## config.mk

```make
export PLATFORM = ihp-sg13g2
export DESIGN_NAME = relu_engine_arbiter
export DESIGN_NICKNAME = d
export VERILOG_FILES = /design/src/rtl/cnn_act_pkg.sv /design/src/rtl/relu_lanes.sv /design/src/rtl/relu_engine_arbiter.sv
export SDC_FILE = /design/constraint.sdc
export NUM_CORES = 1
export LEC_CHECK = 0
export BUFFER_PORTS_ARGS = -buffer_cell sg13g2_buf_2
export CORE_ASPECT_RATIO = 0.5
export CORE_UTILIZATION = 45
export CTS_BUF_LIST = sg13g2_buf_4
export CTS_CLUSTER_SIZE = 7
export DETAILED_ROUTE_END_ITERATION = 8
export MAX_ROUTING_LAYER = Metal4
export PLACE_DENSITY = 0.87
export SLEW_MARGIN = 15
export SYNTH_ARGS = -nofsm -noshare
export SYNTH_HDL_FRONTEND = slang
export SYNTH_HIERARCHICAL = 1
export SYNTH_SLANG_ARGS = --single-unit
```

## constraint.sdc

```tcl
create_clock -name clk -period 2.87 [get_ports clk]
set_input_delay 0.574 -clock clk [delete_from_list [all_inputs] [get_ports clk]]
set_output_delay 0.574 -clock clk [all_outputs]
set_load 0.005 [all_outputs]
```

## src/rtl/cnn_act_pkg.sv

```systemverilog
// Shared activation-stage definitions: element width, arbiter state encoding,
// round-robin selection and default datapath sizing used across conv/pool/act blocks.
package cnn_act_pkg;

    localparam int DEF_BITWIDTH        = 16;
    localparam int DEF_PARALLEL_FACTOR = 4;
    localparam int MAX_REQ             = 8;

    typedef enum logic {
        IDLE = 1'b0,
        BUSY = 1'b1
    } arb_state_e;

    function automatic int elem_width(input int bitwidth);
        return 2 * bitwidth;
    endfunction

    // First set request at or after (ptr+1) mod num_req, wrapping; the
    // descending scan lets the nearest candidate overwrite farther ones.
    function automatic int rr_next(input logic [MAX_REQ-1:0] req,
                                   input int ptr,
                                   input int num_req);
        int pick;
        int idx;
        pick = 0;
        for (int i = MAX_REQ; i >= 1; i--) begin
            if (i <= num_req) begin
                idx = (ptr + i) % num_req;
                if (req[idx[2:0]]) pick = idx;
            end
        end
        return pick;
    endfunction

endpackage

```

## src/rtl/relu_lanes.sv

```systemverilog
// Purely combinational ReLU across PARALLEL_FACTOR signed lanes: a negative
// lane (sign bit set) becomes zero, everything else passes through.
module relu_lanes
    import cnn_act_pkg::*;
#(
    parameter int PARALLEL_FACTOR = DEF_PARALLEL_FACTOR,
    parameter int EW              = elem_width(DEF_BITWIDTH)
) (
    input  logic [PARALLEL_FACTOR*EW-1:0] in_beat,
    output logic [PARALLEL_FACTOR*EW-1:0] out_beat
);

    for (genvar p = 0; p < PARALLEL_FACTOR; p++) begin : g_lane
        assign out_beat[p*EW +: EW] = in_beat[p*EW + EW - 1] ? '0 : in_beat[p*EW +: EW];
    end

endmodule

```

## src/rtl/relu_engine_arbiter.sv

```systemverilog
// Round-robin, packet-locked arbiter sharing one registered ReLU engine among NUM_REQ
// producers. Optional stall-timeout abort is compiled in with `define ARB_TIMEOUT_EN.
module relu_engine_arbiter
    import cnn_act_pkg::*;
#(
    parameter int BITWIDTH        = DEF_BITWIDTH,
    parameter int PARALLEL_FACTOR = DEF_PARALLEL_FACTOR,
    parameter int NUM_REQ         = 3,
    parameter int ID_W            = 2,
    parameter int TIMEOUT_CYCLES  = 64
) (
    input  logic                                       clk,
    input  logic                                       rst_n,
    input  logic [NUM_REQ-1:0]                         in_valid,
    input  logic [NUM_REQ-1:0]                         in_last,
    input  logic [NUM_REQ*PARALLEL_FACTOR*(2*BITWIDTH)-1:0] in_data,
    output logic [NUM_REQ-1:0]                         in_ready,
    output logic                                       out_valid,
    output logic [PARALLEL_FACTOR*(2*BITWIDTH)-1:0]    out_data,
    output logic                                       out_last,
    output logic [ID_W-1:0]                            out_owner,
    input  logic                                       out_ready,
    output logic                                       busy,
    output logic                                       timeout_err
);

    localparam int EW     = elem_width(BITWIDTH);
    localparam int BEAT_W = PARALLEL_FACTOR * EW;

    if (NUM_REQ < 2 || NUM_REQ > MAX_REQ || (1 << ID_W) < NUM_REQ || TIMEOUT_CYCLES < 1)
    begin : g_param_check
        $error("relu_engine_arbiter: illegal parameter combination");
    end

    arb_state_e          state_q, state_d;
    logic [ID_W-1:0]     owner_q, owner_d;
    logic [ID_W-1:0]     rr_ptr_q, rr_ptr_d;
    logic                busy_q, busy_d;
    logic                out_valid_q, out_valid_d;
    logic [BEAT_W-1:0]   out_data_q, out_data_d;
    logic                out_last_q, out_last_d;
    logic [ID_W-1:0]     out_owner_q, out_owner_d;

`ifdef ARB_TIMEOUT_EN
    localparam int STALL_W = $clog2(TIMEOUT_CYCLES + 1);
    logic [STALL_W-1:0]  stall_q, stall_d;
    logic                timeout_err_q, timeout_err_d;
`endif

    logic                owner_valid;
    logic                owner_last;
    logic [BEAT_W-1:0]   owner_data;
    logic [BEAT_W-1:0]   relu_data;
    logic                can_load;
    logic                accept;

    always_comb begin
        owner_valid = 1'b0;
        owner_last  = 1'b0;
        owner_data  = '0;
        for (int r = 0; r < NUM_REQ; r++) begin
            if (owner_q == ID_W'(r)) begin
                owner_valid = in_valid[r];
                owner_last  = in_last[r];
                owner_data  = in_data[r*BEAT_W +: BEAT_W];
            end
        end
    end

    relu_lanes #(
        .PARALLEL_FACTOR (PARALLEL_FACTOR),
        .EW              (EW)
    ) u_relu_lanes (
        .in_beat  (owner_data),
        .out_beat (relu_data)
    );

    // Ready depends only on registered state and out_ready, never on in_valid.
    assign can_load = !out_valid_q || out_ready;
    assign accept   = (state_q == BUSY) && owner_valid && can_load;

    always_comb begin
        in_ready = '0;
        for (int r = 0; r < NUM_REQ; r++) begin
            in_ready[r] = (state_q == BUSY) && (owner_q == ID_W'(r)) && can_load;
        end
    end

    always_comb begin
        state_d     = state_q;
        owner_d     = owner_q;
        rr_ptr_d    = rr_ptr_q;
        busy_d      = busy_q;
        out_valid_d = out_valid_q;
        out_data_d  = out_data_q;
        out_last_d  = out_last_q;
        out_owner_d = out_owner_q;
`ifdef ARB_TIMEOUT_EN
        stall_d       = stall_q;
        timeout_err_d = 1'b0;
`endif
        if (out_valid_q && out_ready) out_valid_d = 1'b0;

        case (state_q)
            IDLE: begin
                if (|in_valid) begin
                    owner_d = ID_W'(rr_next(MAX_REQ'(in_valid), int'(rr_ptr_q), NUM_REQ));
                    state_d = BUSY;
                    busy_d  = 1'b1;
`ifdef ARB_TIMEOUT_EN
                    stall_d = '0;
`endif
                end
            end
            BUSY: begin
                if (accept) begin
                    out_valid_d = 1'b1;
                    out_data_d  = relu_data;
                    out_last_d  = owner_last;
                    out_owner_d = owner_q;
`ifdef ARB_TIMEOUT_EN
                    stall_d     = '0;
`endif
                    if (owner_last) begin
                        state_d  = IDLE;
                        rr_ptr_d = owner_q;
                        busy_d   = 1'b0;
                    end
                end
`ifdef ARB_TIMEOUT_EN
                // Only an absent owner counts as a stall; downstream backpressure does not.
                else if (!owner_valid) begin
                    if (stall_q == STALL_W'(TIMEOUT_CYCLES - 1)) begin
                        state_d       = IDLE;
                        rr_ptr_d      = owner_q;
                        busy_d        = 1'b0;
                        timeout_err_d = 1'b1;
                        stall_d       = '0;
                    end else begin
                        stall_d = stall_q + 1'b1;
                    end
                end
`endif
            end
            default: state_d = IDLE;
        endcase
    end

    always_ff @(posedge clk or negedge rst_n) begin
        if (!rst_n) begin
            state_q       <= IDLE;
            owner_q       <= '0;
            rr_ptr_q      <= ID_W'(NUM_REQ - 1);
            busy_q        <= 1'b0;
            out_valid_q   <= 1'b0;
            out_data_q    <= '0;
            out_last_q    <= 1'b0;
            out_owner_q   <= '0;
`ifdef ARB_TIMEOUT_EN
            stall_q       <= '0;
            timeout_err_q <= 1'b0;
`endif
        end else begin
            state_q       <= state_d;
            owner_q       <= owner_d;
            rr_ptr_q      <= rr_ptr_d;
            busy_q        <= busy_d;
            out_valid_q   <= out_valid_d;
            out_data_q    <= out_data_d;
            out_last_q    <= out_last_d;
            out_owner_q   <= out_owner_d;
`ifdef ARB_TIMEOUT_EN
            stall_q       <= stall_d;
            timeout_err_q <= timeout_err_d;
`endif
        end
    end

    assign out_valid = out_valid_q;
    assign out_data  = out_data_q;
    assign out_last  = out_last_q;
    assign out_owner = out_owner_q;
    assign busy      = busy_q;
`ifdef ARB_TIMEOUT_EN
    assign timeout_err = timeout_err_q;
`else
    assign timeout_err = 1'b0;
`endif

endmodule

```

==> impl_metrics.ini, run 1 <==
[outcome]
failed_checks = fanout limit
status = finished with violations

[global_routing]
grt_usage_pct = 17.1
grt_pass1_wl_um = 72200
grt_pass1_vias = 9475
globalRouteOverflowTotal = 0
antenna_found_initial = 0
grt_max_degree = 17

[setup_path]
cp_max_fo = 8
path_class = flip-flop to output port
worstSetupEndpointType = output port
cp-start-kind = flip-flop
arrival_ps = 1400
required_ps = 2300

[timing]
post-route-period-util_pct = 68.7
fin_setup_tns_ps = 0
max_freq_mhz = 507
hold_viol_final = 0
tightestPinTransition_ps = 467
finalSetupViolations = 0
rsz0062_at_grt = no
maxSlewViolCount = 0
slew_headroom_pct = 81.4
period_minus_slack_ps = 1970
finClkSkew_ps = 11.7
drv_fanout = 1

[routing]
avgViaCountPerCell = 5.66
via_count = 9517
wl_per_cell_um = 30.3
drtPass1Iterations = 5
drc = 0
wl_um = 50900
postRouteAntennaNets = 0
drt_iter0_markers = 521

[power]
p_seq_share_pct = 39.8
p_clk_share_pct = 11.5
power.density_nw_per_um2 = 461
ir_worst_vdd_mv = 8.13
switchingPower_mw = 3.13
p_int_mw = 6.87
combPwrFrac_pct = 48.7
switching_share_pct = 31.3
p_leak_nw = 1010

[logic_synthesis]
synthTopCellsByCount = 138 x dfrbpq_1, 135 x mux2_1, 132 x nand2_1, 132 x o21ai_1, 130 x and2_1
synth_cell_type_count = 21
synth_seq_cells = 138
ys_warn_count = 4
synth.avg_cell_area_um2 = 15.8
synth_top_area_share_pct = 41.3
syn_area_um2 = 16400
yosys-top-cells-area = dfrbpq_1 41%, mux2_1 15%, o21ai_1 7.3%
synth_flop_cell = dfrbpq_1
synth_top_area_cell = dfrbpq_1
syn_inst = 1036
synth-seq-area-share_pct = 41.3
synth.most_common_cell = dfrbpq_1

[clock_tree]
cts-htree-levels = 5
cts_made_buffers = 49
cts_max_path_buffers = 3
hold_buffers = 0
path_clk_slew_ps = 40
cts_tree = built
clk_latency_ps = 380
clock-root-buffer = buf_4
cts_resized = 0
cts_sinks = 138
cts_setup_buffers = 0

[final_layout]
fin_util_pct = 60.9
n_fill_cell = 1946
num_antenna_cells = 0
area_growth_pct = 32.6
drive_gt1_share_pct = 34.5
fin_nets = 2066

[worst_hold_path]
holdCritPathClass = flip-flop to flip-flop

[floorplan]
die_x_um = 305
core-area_um2 = 35600
num_rows = 35
dieArea_um2 = 51800
start_util_pct = 45.9
die_y_um = 170
nWellTaps = 0
io_pins = 530

[placed_design]
dp_hpwl_um = 44300
portBuffers = 528
place_congestion = 0.718

[job]
cap_violations = 0
state kept, by name, summed over array words and instances, names as in the netlist:
name / cells
busy: 1
out_data: 128
out_last: 1
out_owner: 2
out_valid: 1
owner_q: 2
rr_ptr_q: 2
state_q: 1
cell usage in the layout (no fill, tap or decap):
cell / n
nor2b_1: 126
tielo: 5
nor3_1: 3
a21o_1: 3
o21ai_1: 132
buf_1: 144
nor2_1: 2
nand2_1: 132
nand3_1: 2
buf_4: 49
inv_1: 14
nand2b_1: 3
or2_1: 1
buf_2: 531
and2_1: 130
nand4_1: 3
mux2_1: 135
dfrbpq_1: 138
a21oi_1: 128
metal layers:
layer / vias to the layer above / GRT usage, % / wire, um
Metal1: 4861 / - / -
Metal5: - / - / 0
Metal4: 0 / 0.271 / 2990
Metal2: 4285 / 34.7 / 29900
Metal3: 371 / 16.5 / 18000
through the flow:
| step | hold WS, ps | instances | setup slack, ps | instance area, um2 | power, mW |
|---|---|---|---|---|---|
| final | 316 | 1681 | 897 | 21700 | 10.0 |
| after detailed placement | 309 | 1622 | 891 | 20900 | 8.88 |
| after global placement | 308 | 1622 | 936 | 20900 | 8.77 |
| after floorplan | 296 | 1039 | 1450 | 16400 | 7.68 |
| after CTS | 320 | 1681 | 907 | 21700 | 10.0 |
| after global routing | 329 | 1681 | 780 | 21700 | 10.7 |
final timing paths:
path                       depth (start not counted)  slack (ps)    startpoint            end
setup reg to reg                                  10         920    owner_q[1]    out_data[9]
hold reg to reg                                    1         320  out_data[24]   out_data[24]
max in group asynchronous                          4        1680         rst_n   out_data[12]
hold / removal                                     1         320  out_data[24]   out_data[24]
setup / recovery                                   5         900    owner_q[1]    in_ready[2]
min in group asynchronous                          2         560         rst_n  out_data[116]
power groups by stage:
stage,clock (mW),sequential (mW),combinational [mW]
after floorplan,0,3.94,3.74
after global placement,0,4.00,4.77
after detailed placement,0,4.01,4.87
after CTS,1.16,3.99,4.88
after global routing,1.27,4.05,5.34
final,1.15,3.98,4.87
kinds of logic after synthesis:
| group | after synthesis | synth area share, % |
|---|---|---|
| simple gates | 402 | 20.8 |
| compound gates | 263 | 14.6 |
| other cells | 2 | 0.0887 |
| buf+inv | 96 | 8.18 |
| flops | 138 | 41.3 |
| mux | 135 | 15.0 |
cell type report:
class	instances	area, um2	area share (%)
flip-flops and latches	138	6760	31.2
clock inverters	10	54.4	0.251
inverters	4	21.8	0.100
clock buffers	49	711	3.28
multi-input cells	800	8260	38.0
tie cells	5	36.3	0.167
repair buffers	675	5860	27.0
critical path: stages (launching register included):
cell      delay [ps]
dfrbpq_1         320
inv_1            140
nor2_1           150
buf_2            170
and2_1           150
buf_2            100
No activity file was read; power rests on OpenSTA's default activity.
==> run 2, diff against run 1 <==
CORE_UTILIZATION = 44   (was 45)
PLACE_DENSITY = 0.89   (was 0.87)
clock period = 1.79 ns   (was 2.87 ns; I/O delays follow)
==> run 2 against run 1 <==
- the flow still finishes with violations (fanout limit)
- setup slack worse by 720 ps
- via count increased by 1.2%
- combinational power rose by 66%
- register-to-register slack got worse by 720 ps
- critical path depth grew 1
- routed wire length grew 2.2%
- sequential share of layout area is 0.30 points lower
- flip-flop and latch count stayed put
- hold slack got worse by 110 ps
- sequential power is 60% higher
- critical path type unchanged
- largest cell class unchanged
- largest power group unchanged
- highest routed layer unchanged
==> impl_metrics.ini, run 2 (same netlist as run 1, synthesis figures left out) <==
[outcome]
status = finished with violations
failed_checks = fanout limit

[routing]
drtPass1Iterations = 5
drc = 0
wl_per_cell_um = 30.5
avgViaCountPerCell = 5.66
drt_iter0_markers = 474
wl_um = 52000
postRouteAntennaNets = 0
via_count = 9635

[clock_tree]
cts_made_buffers = 49
hold_buffers = 0
clock-root-buffer = buf_4
cts-htree-levels = 5
clk_latency_ps = 380
cts_tree = built
cts_max_path_buffers = 3
cts_sinks = 138
path_clk_slew_ps = 40

[power]
combPwrFrac_pct = 49.6
power.density_nw_per_um2 = 742
p_clk_share_pct = 11.2
switching_share_pct = 31.5
p_int_mw = 11.1
p_seq_share_pct = 39.2
ir_worst_vdd_mv = 13.5
switchingPower_mw = 5.12
p_leak_nw = 1030

[final_layout]
area_growth_pct = 33.9
largest_reg_flops = 128
layout_commonest_cell = buf_2
fin_area_um2 = 21900
drive_gt1_share_pct = 35.0
fin_nets = 2087
final_cell_mix = 541 x buf_2, 151 x buf_1, 138 x dfrbpq_1
fin_util_pct = 60.9
num_antenna_cells = 0

[floorplan]
die_y_um = 171
die_x_um = 308
nWellTaps = 0
io_pins = 530
start_util_pct = 45.5
num_rows = 35
core-area_um2 = 36000
dieArea_um2 = 52700

[placed_design]
place_congestion = 0.693
placed_cell_area_um2 = 21100
dp_hpwl_um = 45400
preCtsSetupSlack_ps = 122
portBuffers = 528

[timing]
fin_setup_tns_ps = 0
tightestPinTransition_ps = 472
slew_headroom_pct = 81.2
maxSlewViolCount = 0
period_minus_slack_ps = 1620
post-route-period-util_pct = 90.3
rsz0062_at_grt = no
drv_fanout = 1
fin_ws_ps = 174
finClkSkew_ps = 12.9
hold_viol_final = 0
max_freq_mhz = 619
finalSetupViolations = 0

[global_routing]
grt_pass1_vias = 9636
grt_usage_pct = 17.0
grt_pass1_wl_um = 73800
antenna_found_initial = 0
grt_max_degree = 17
globalRouteOverflowTotal = 0

[setup_path]
arrival_ps = 1260
cp-start-kind = flip-flop
path_class = flip-flop to output port
cp_max_fo = 8
worstSetupEndpointType = output port
required_ps = 1430

[job]
cap_violations = 0

[worst_hold_path]
holdCritPathClass = input port to flip-flop
==> run 2: cell types whose count changed in the layout (fill, tap and decap cells not counted), sizes merged <==
cell  before  now
buf      724  745
==> run 2: area by class of cell <==
class	count	area [um2]
fill	1931	14100
multi-input combinational	800	8260
sequential	138	6760
timing repair buffer	696	6070
clock buffer	49	711
clock inverter	10	54.4
tie	5	36.3
inverter	4	23.6
==> run 2: worst paths after layout <==
kind,startpoint,to,slack [ps],cells after the start
worst min-delay path,in_valid[2],owner_q[1],210,3
max in group asynchronous,rst_n,out_data[90],1000,3
min in group asynchronous,rst_n,out_data[124],390,2
worst max register to register,owner_q[0],out_data[11],200,9
worst min register to register,out_data[66],out_data[66],320,1
worst max-delay path,owner_q[1],in_ready[2],170,6
==> run 2: critical path, cell delays in order (launching register included) <==
cell      delay [ps]
dfrbpq_1         190
inv_1             80
nor2_1           140
buf_2            180
buf_1            100
and2_1           110
buf_2             90
==> run 2: per-stage QoR <==
stage	total power [mW]	hold WS (ps)	instances
after floorplan	12.3	296	1039
after detailed placement	14.4	310	1643
final	16.3	210	1702
after global routing	17.3	174	1702
after global placement	14.2	308	1643
after CTS	16.3	189	1702
==> run 2: layer usage <==
metal,routed length (um),GRT usage [%],up-vias
Metal5,0,-,-
Metal4,3000,0.748,0
Metal3,18000,16.2,335
Metal2,30900,34.4,4394
Metal1,-,-,4906
==> run 2: power groups by stage <==
| stage | combinational [mW] | sequential [mW] | clock (mW) |
|---|---|---|---|
| after floorplan | 6.00 | 6.32 | 0 |
| after global placement | 7.83 | 6.39 | 0 |
| after detailed placement | 8.02 | 6.42 | 0 |
| after CTS | 8.04 | 6.39 | 1.85 |
| after global routing | 8.78 | 6.48 | 2.00 |
| final | 8.06 | 6.38 | 1.82 |
==> run 2: repair_timing <==
action,4_1_cts,5_1_grt
endpoints found under the setup margin,0,1
gates resized for setup,0,1
hold endpoints to repair,0,0
setup buffers,0,0
==> run 3, diff against run 2 <==
CAP_MARGIN = 40   (was unset)
clock period = 1.45 ns   (was 1.79 ns; I/O delays follow)
==> run 3 against run 2 <==
- the run still ends with fanout limit unresolved
- total power is 28% higher
- sequential power is 24% higher
- count of clock-buffer cells in the layout stayed put
- combinational power is 32% higher
- utilization is 1.5 points higher
- setup slack worse by 100 ps
- clock power is 25% higher
- cell count is 1.8% higher
- flip-flop and latch count stayed put
- largest cell class unchanged
==> impl_metrics.ini, run 3 (same netlist as run 1, synthesis figures left out) <==
[timing]
period_minus_slack_ps = 1380
drv_fanout = 1
max_freq_mhz = 726
fin_ws_ps = 72.8
tightestPinTransition_ps = 259
post-route-period-util_pct = 95.0
finClkSkew_ps = 10.8
maxSlewViolCount = 0
hold_viol_final = 0
slew_headroom_pct = 89.7
finalSetupViolations = 0

[routing]
avgViaCountPerCell = 5.70
postRouteAntennaNets = 0
drt_iter0_markers = 593
drc = 0
drtPass1Iterations = 5
wl_um = 52900
via_count = 9873
wl_per_cell_um = 30.5

[final_layout]
final_cell_mix = 568 x buf_2, 137 x dfrbpq_1, 135 x mux2_1
area_growth_pct = 37.2
fin_util_pct = 62.4
layout_commonest_cell = buf_2
num_antenna_cells = 0
fin_area_um2 = 22500
largest_reg_flops = 128
n_fill_cell = 1924
fin_nets = 2118
drive_gt1_share_pct = 37.7

[setup_path]
worstSetupEndpointType = output port
reg2reg_depth = 10
arrival_ps = 1090
cp-endpoint = in_ready[0]
worstReg2RegEnd = out_data[43]
cp_max_fo = 8
path_class = flip-flop to output port
crit_start = owner_q[0]
cp-start-kind = flip-flop
rr_startpoint = owner_q[0]
required_ps = 1160
worst-r2r-setup-slack_ps = 80

[clock_tree]
cts_tree = built
path_clk_slew_ps = 40
cts_max_path_buffers = 3
cts_made_buffers = 49
cts_sinks = 138
clock-root-buffer = buf_4
clk_latency_ps = 380
cts-htree-levels = 5

[power]
ir_worst_vdd_mv = 19.3
p_leak_nw = 1000
total_power_mw = 20.7
power.density_nw_per_um2 = 923

[placed_design]
portBuffers = 528
preCtsSetupSlack_ps = 6.27
placed_cell_area_um2 = 21600
dp_hpwl_um = 46300
place_congestion = 0.663

[job]
cap_violations = 0

[floorplan]
die_x_um = 308
dieArea_um2 = 52700
nWellTaps = 0
core-area_um2 = 36000
io_pins = 530
start_util_pct = 45.5
num_rows = 35
die_y_um = 171

[global_routing]
grt_pass1_wl_um = 74500
grt_max_degree = 17
grt_usage_pct = 17.3
antenna_found_initial = 0
grt_pass1_vias = 9681
globalRouteOverflowTotal = 0

[outcome]
status = finished with violations
failed_checks = fanout limit

[worst_hold_path]
holdCritPathClass = input port to flip-flop
## run 3: cell count changes in the layout (fill, tap and decap cells not counted), sizes merged
cell | previous run | this run
buf | 745 | 776
## run 3: how the worst min path moves through the flow
| stage | startpoint | end | cells after the start |
|---|---|---|---|
| after global routing | in_valid[1] | owner_q[0] | 3 |
| final | in_valid[1] | owner_q[0] | 3 |
| after CTS | in_valid[1] | owner_q[0] | 3 |
| after global placement | out_data[108] | out_data[108] | 1 |
| after floorplan | out_valid | out_valid | 2 |
| after detailed placement | busy | busy | 1 |
## run 3: per-layer routing
| metal | GRT usage (%) | routed length [um] | vias to the layer above |
|---|---|---|---|
| Metal5 | - | 0 | - |
| Metal4 | 0.150 | 3350 | 0 |
| Metal3 | 16.7 | 18600 | 425 |
| Metal2 | 35.1 | 31000 | 4483 |
| Metal1 | - | - | 4965 |
## run 3: repair_timing
action / CTS / global route
endpoints found under the setup margin: 2 / 74
hold buffers: 0 / 0
resized for setup: 9 / 18
pin swaps: 0 / 2
setup buffers: 1 / 3
## run 3: stage by stage
stage / hold slack, ps / instances / setup TNS, ps
after global routing: 115 / 1733 / -9.45
final: 135 / 1733 / 0
after global placement: 308 / 1671 / 0
after floorplan: 296 / 1039 / 0
after detailed placement: 301 / 1671 / 0
after CTS: 119 / 1731 / 0
## run 3: cell type report
cell class / count / area [um2] / share of cell area [%]
Sequential cell: 138 / 6760 / 30.1
Timing Repair Buffer: 727 / 6600 / 29.4
Tie cell: 5 / 36.3 / 0.162
Clock buffer: 49 / 711 / 3.17
Inverter: 4 / 23.6 / 0.105
Clock inverter: 10 / 54.4 / 0.242
Multi-Input combinational cell: 800 / 8280 / 36.8
## run 3: power by group
part | internal (mW) | switching, mW
logic | 5.69 | 4.89
clock network | 1.25 | 1.02
registers | 7.34 | 0.539
## run 3: worst max-delay path: stages, from the launching register on
cell and delay (ps):
dfrbpq_2 210, buf_8 90, buf_4 90, buf_4 90
nor3_1 110, buf_2 110
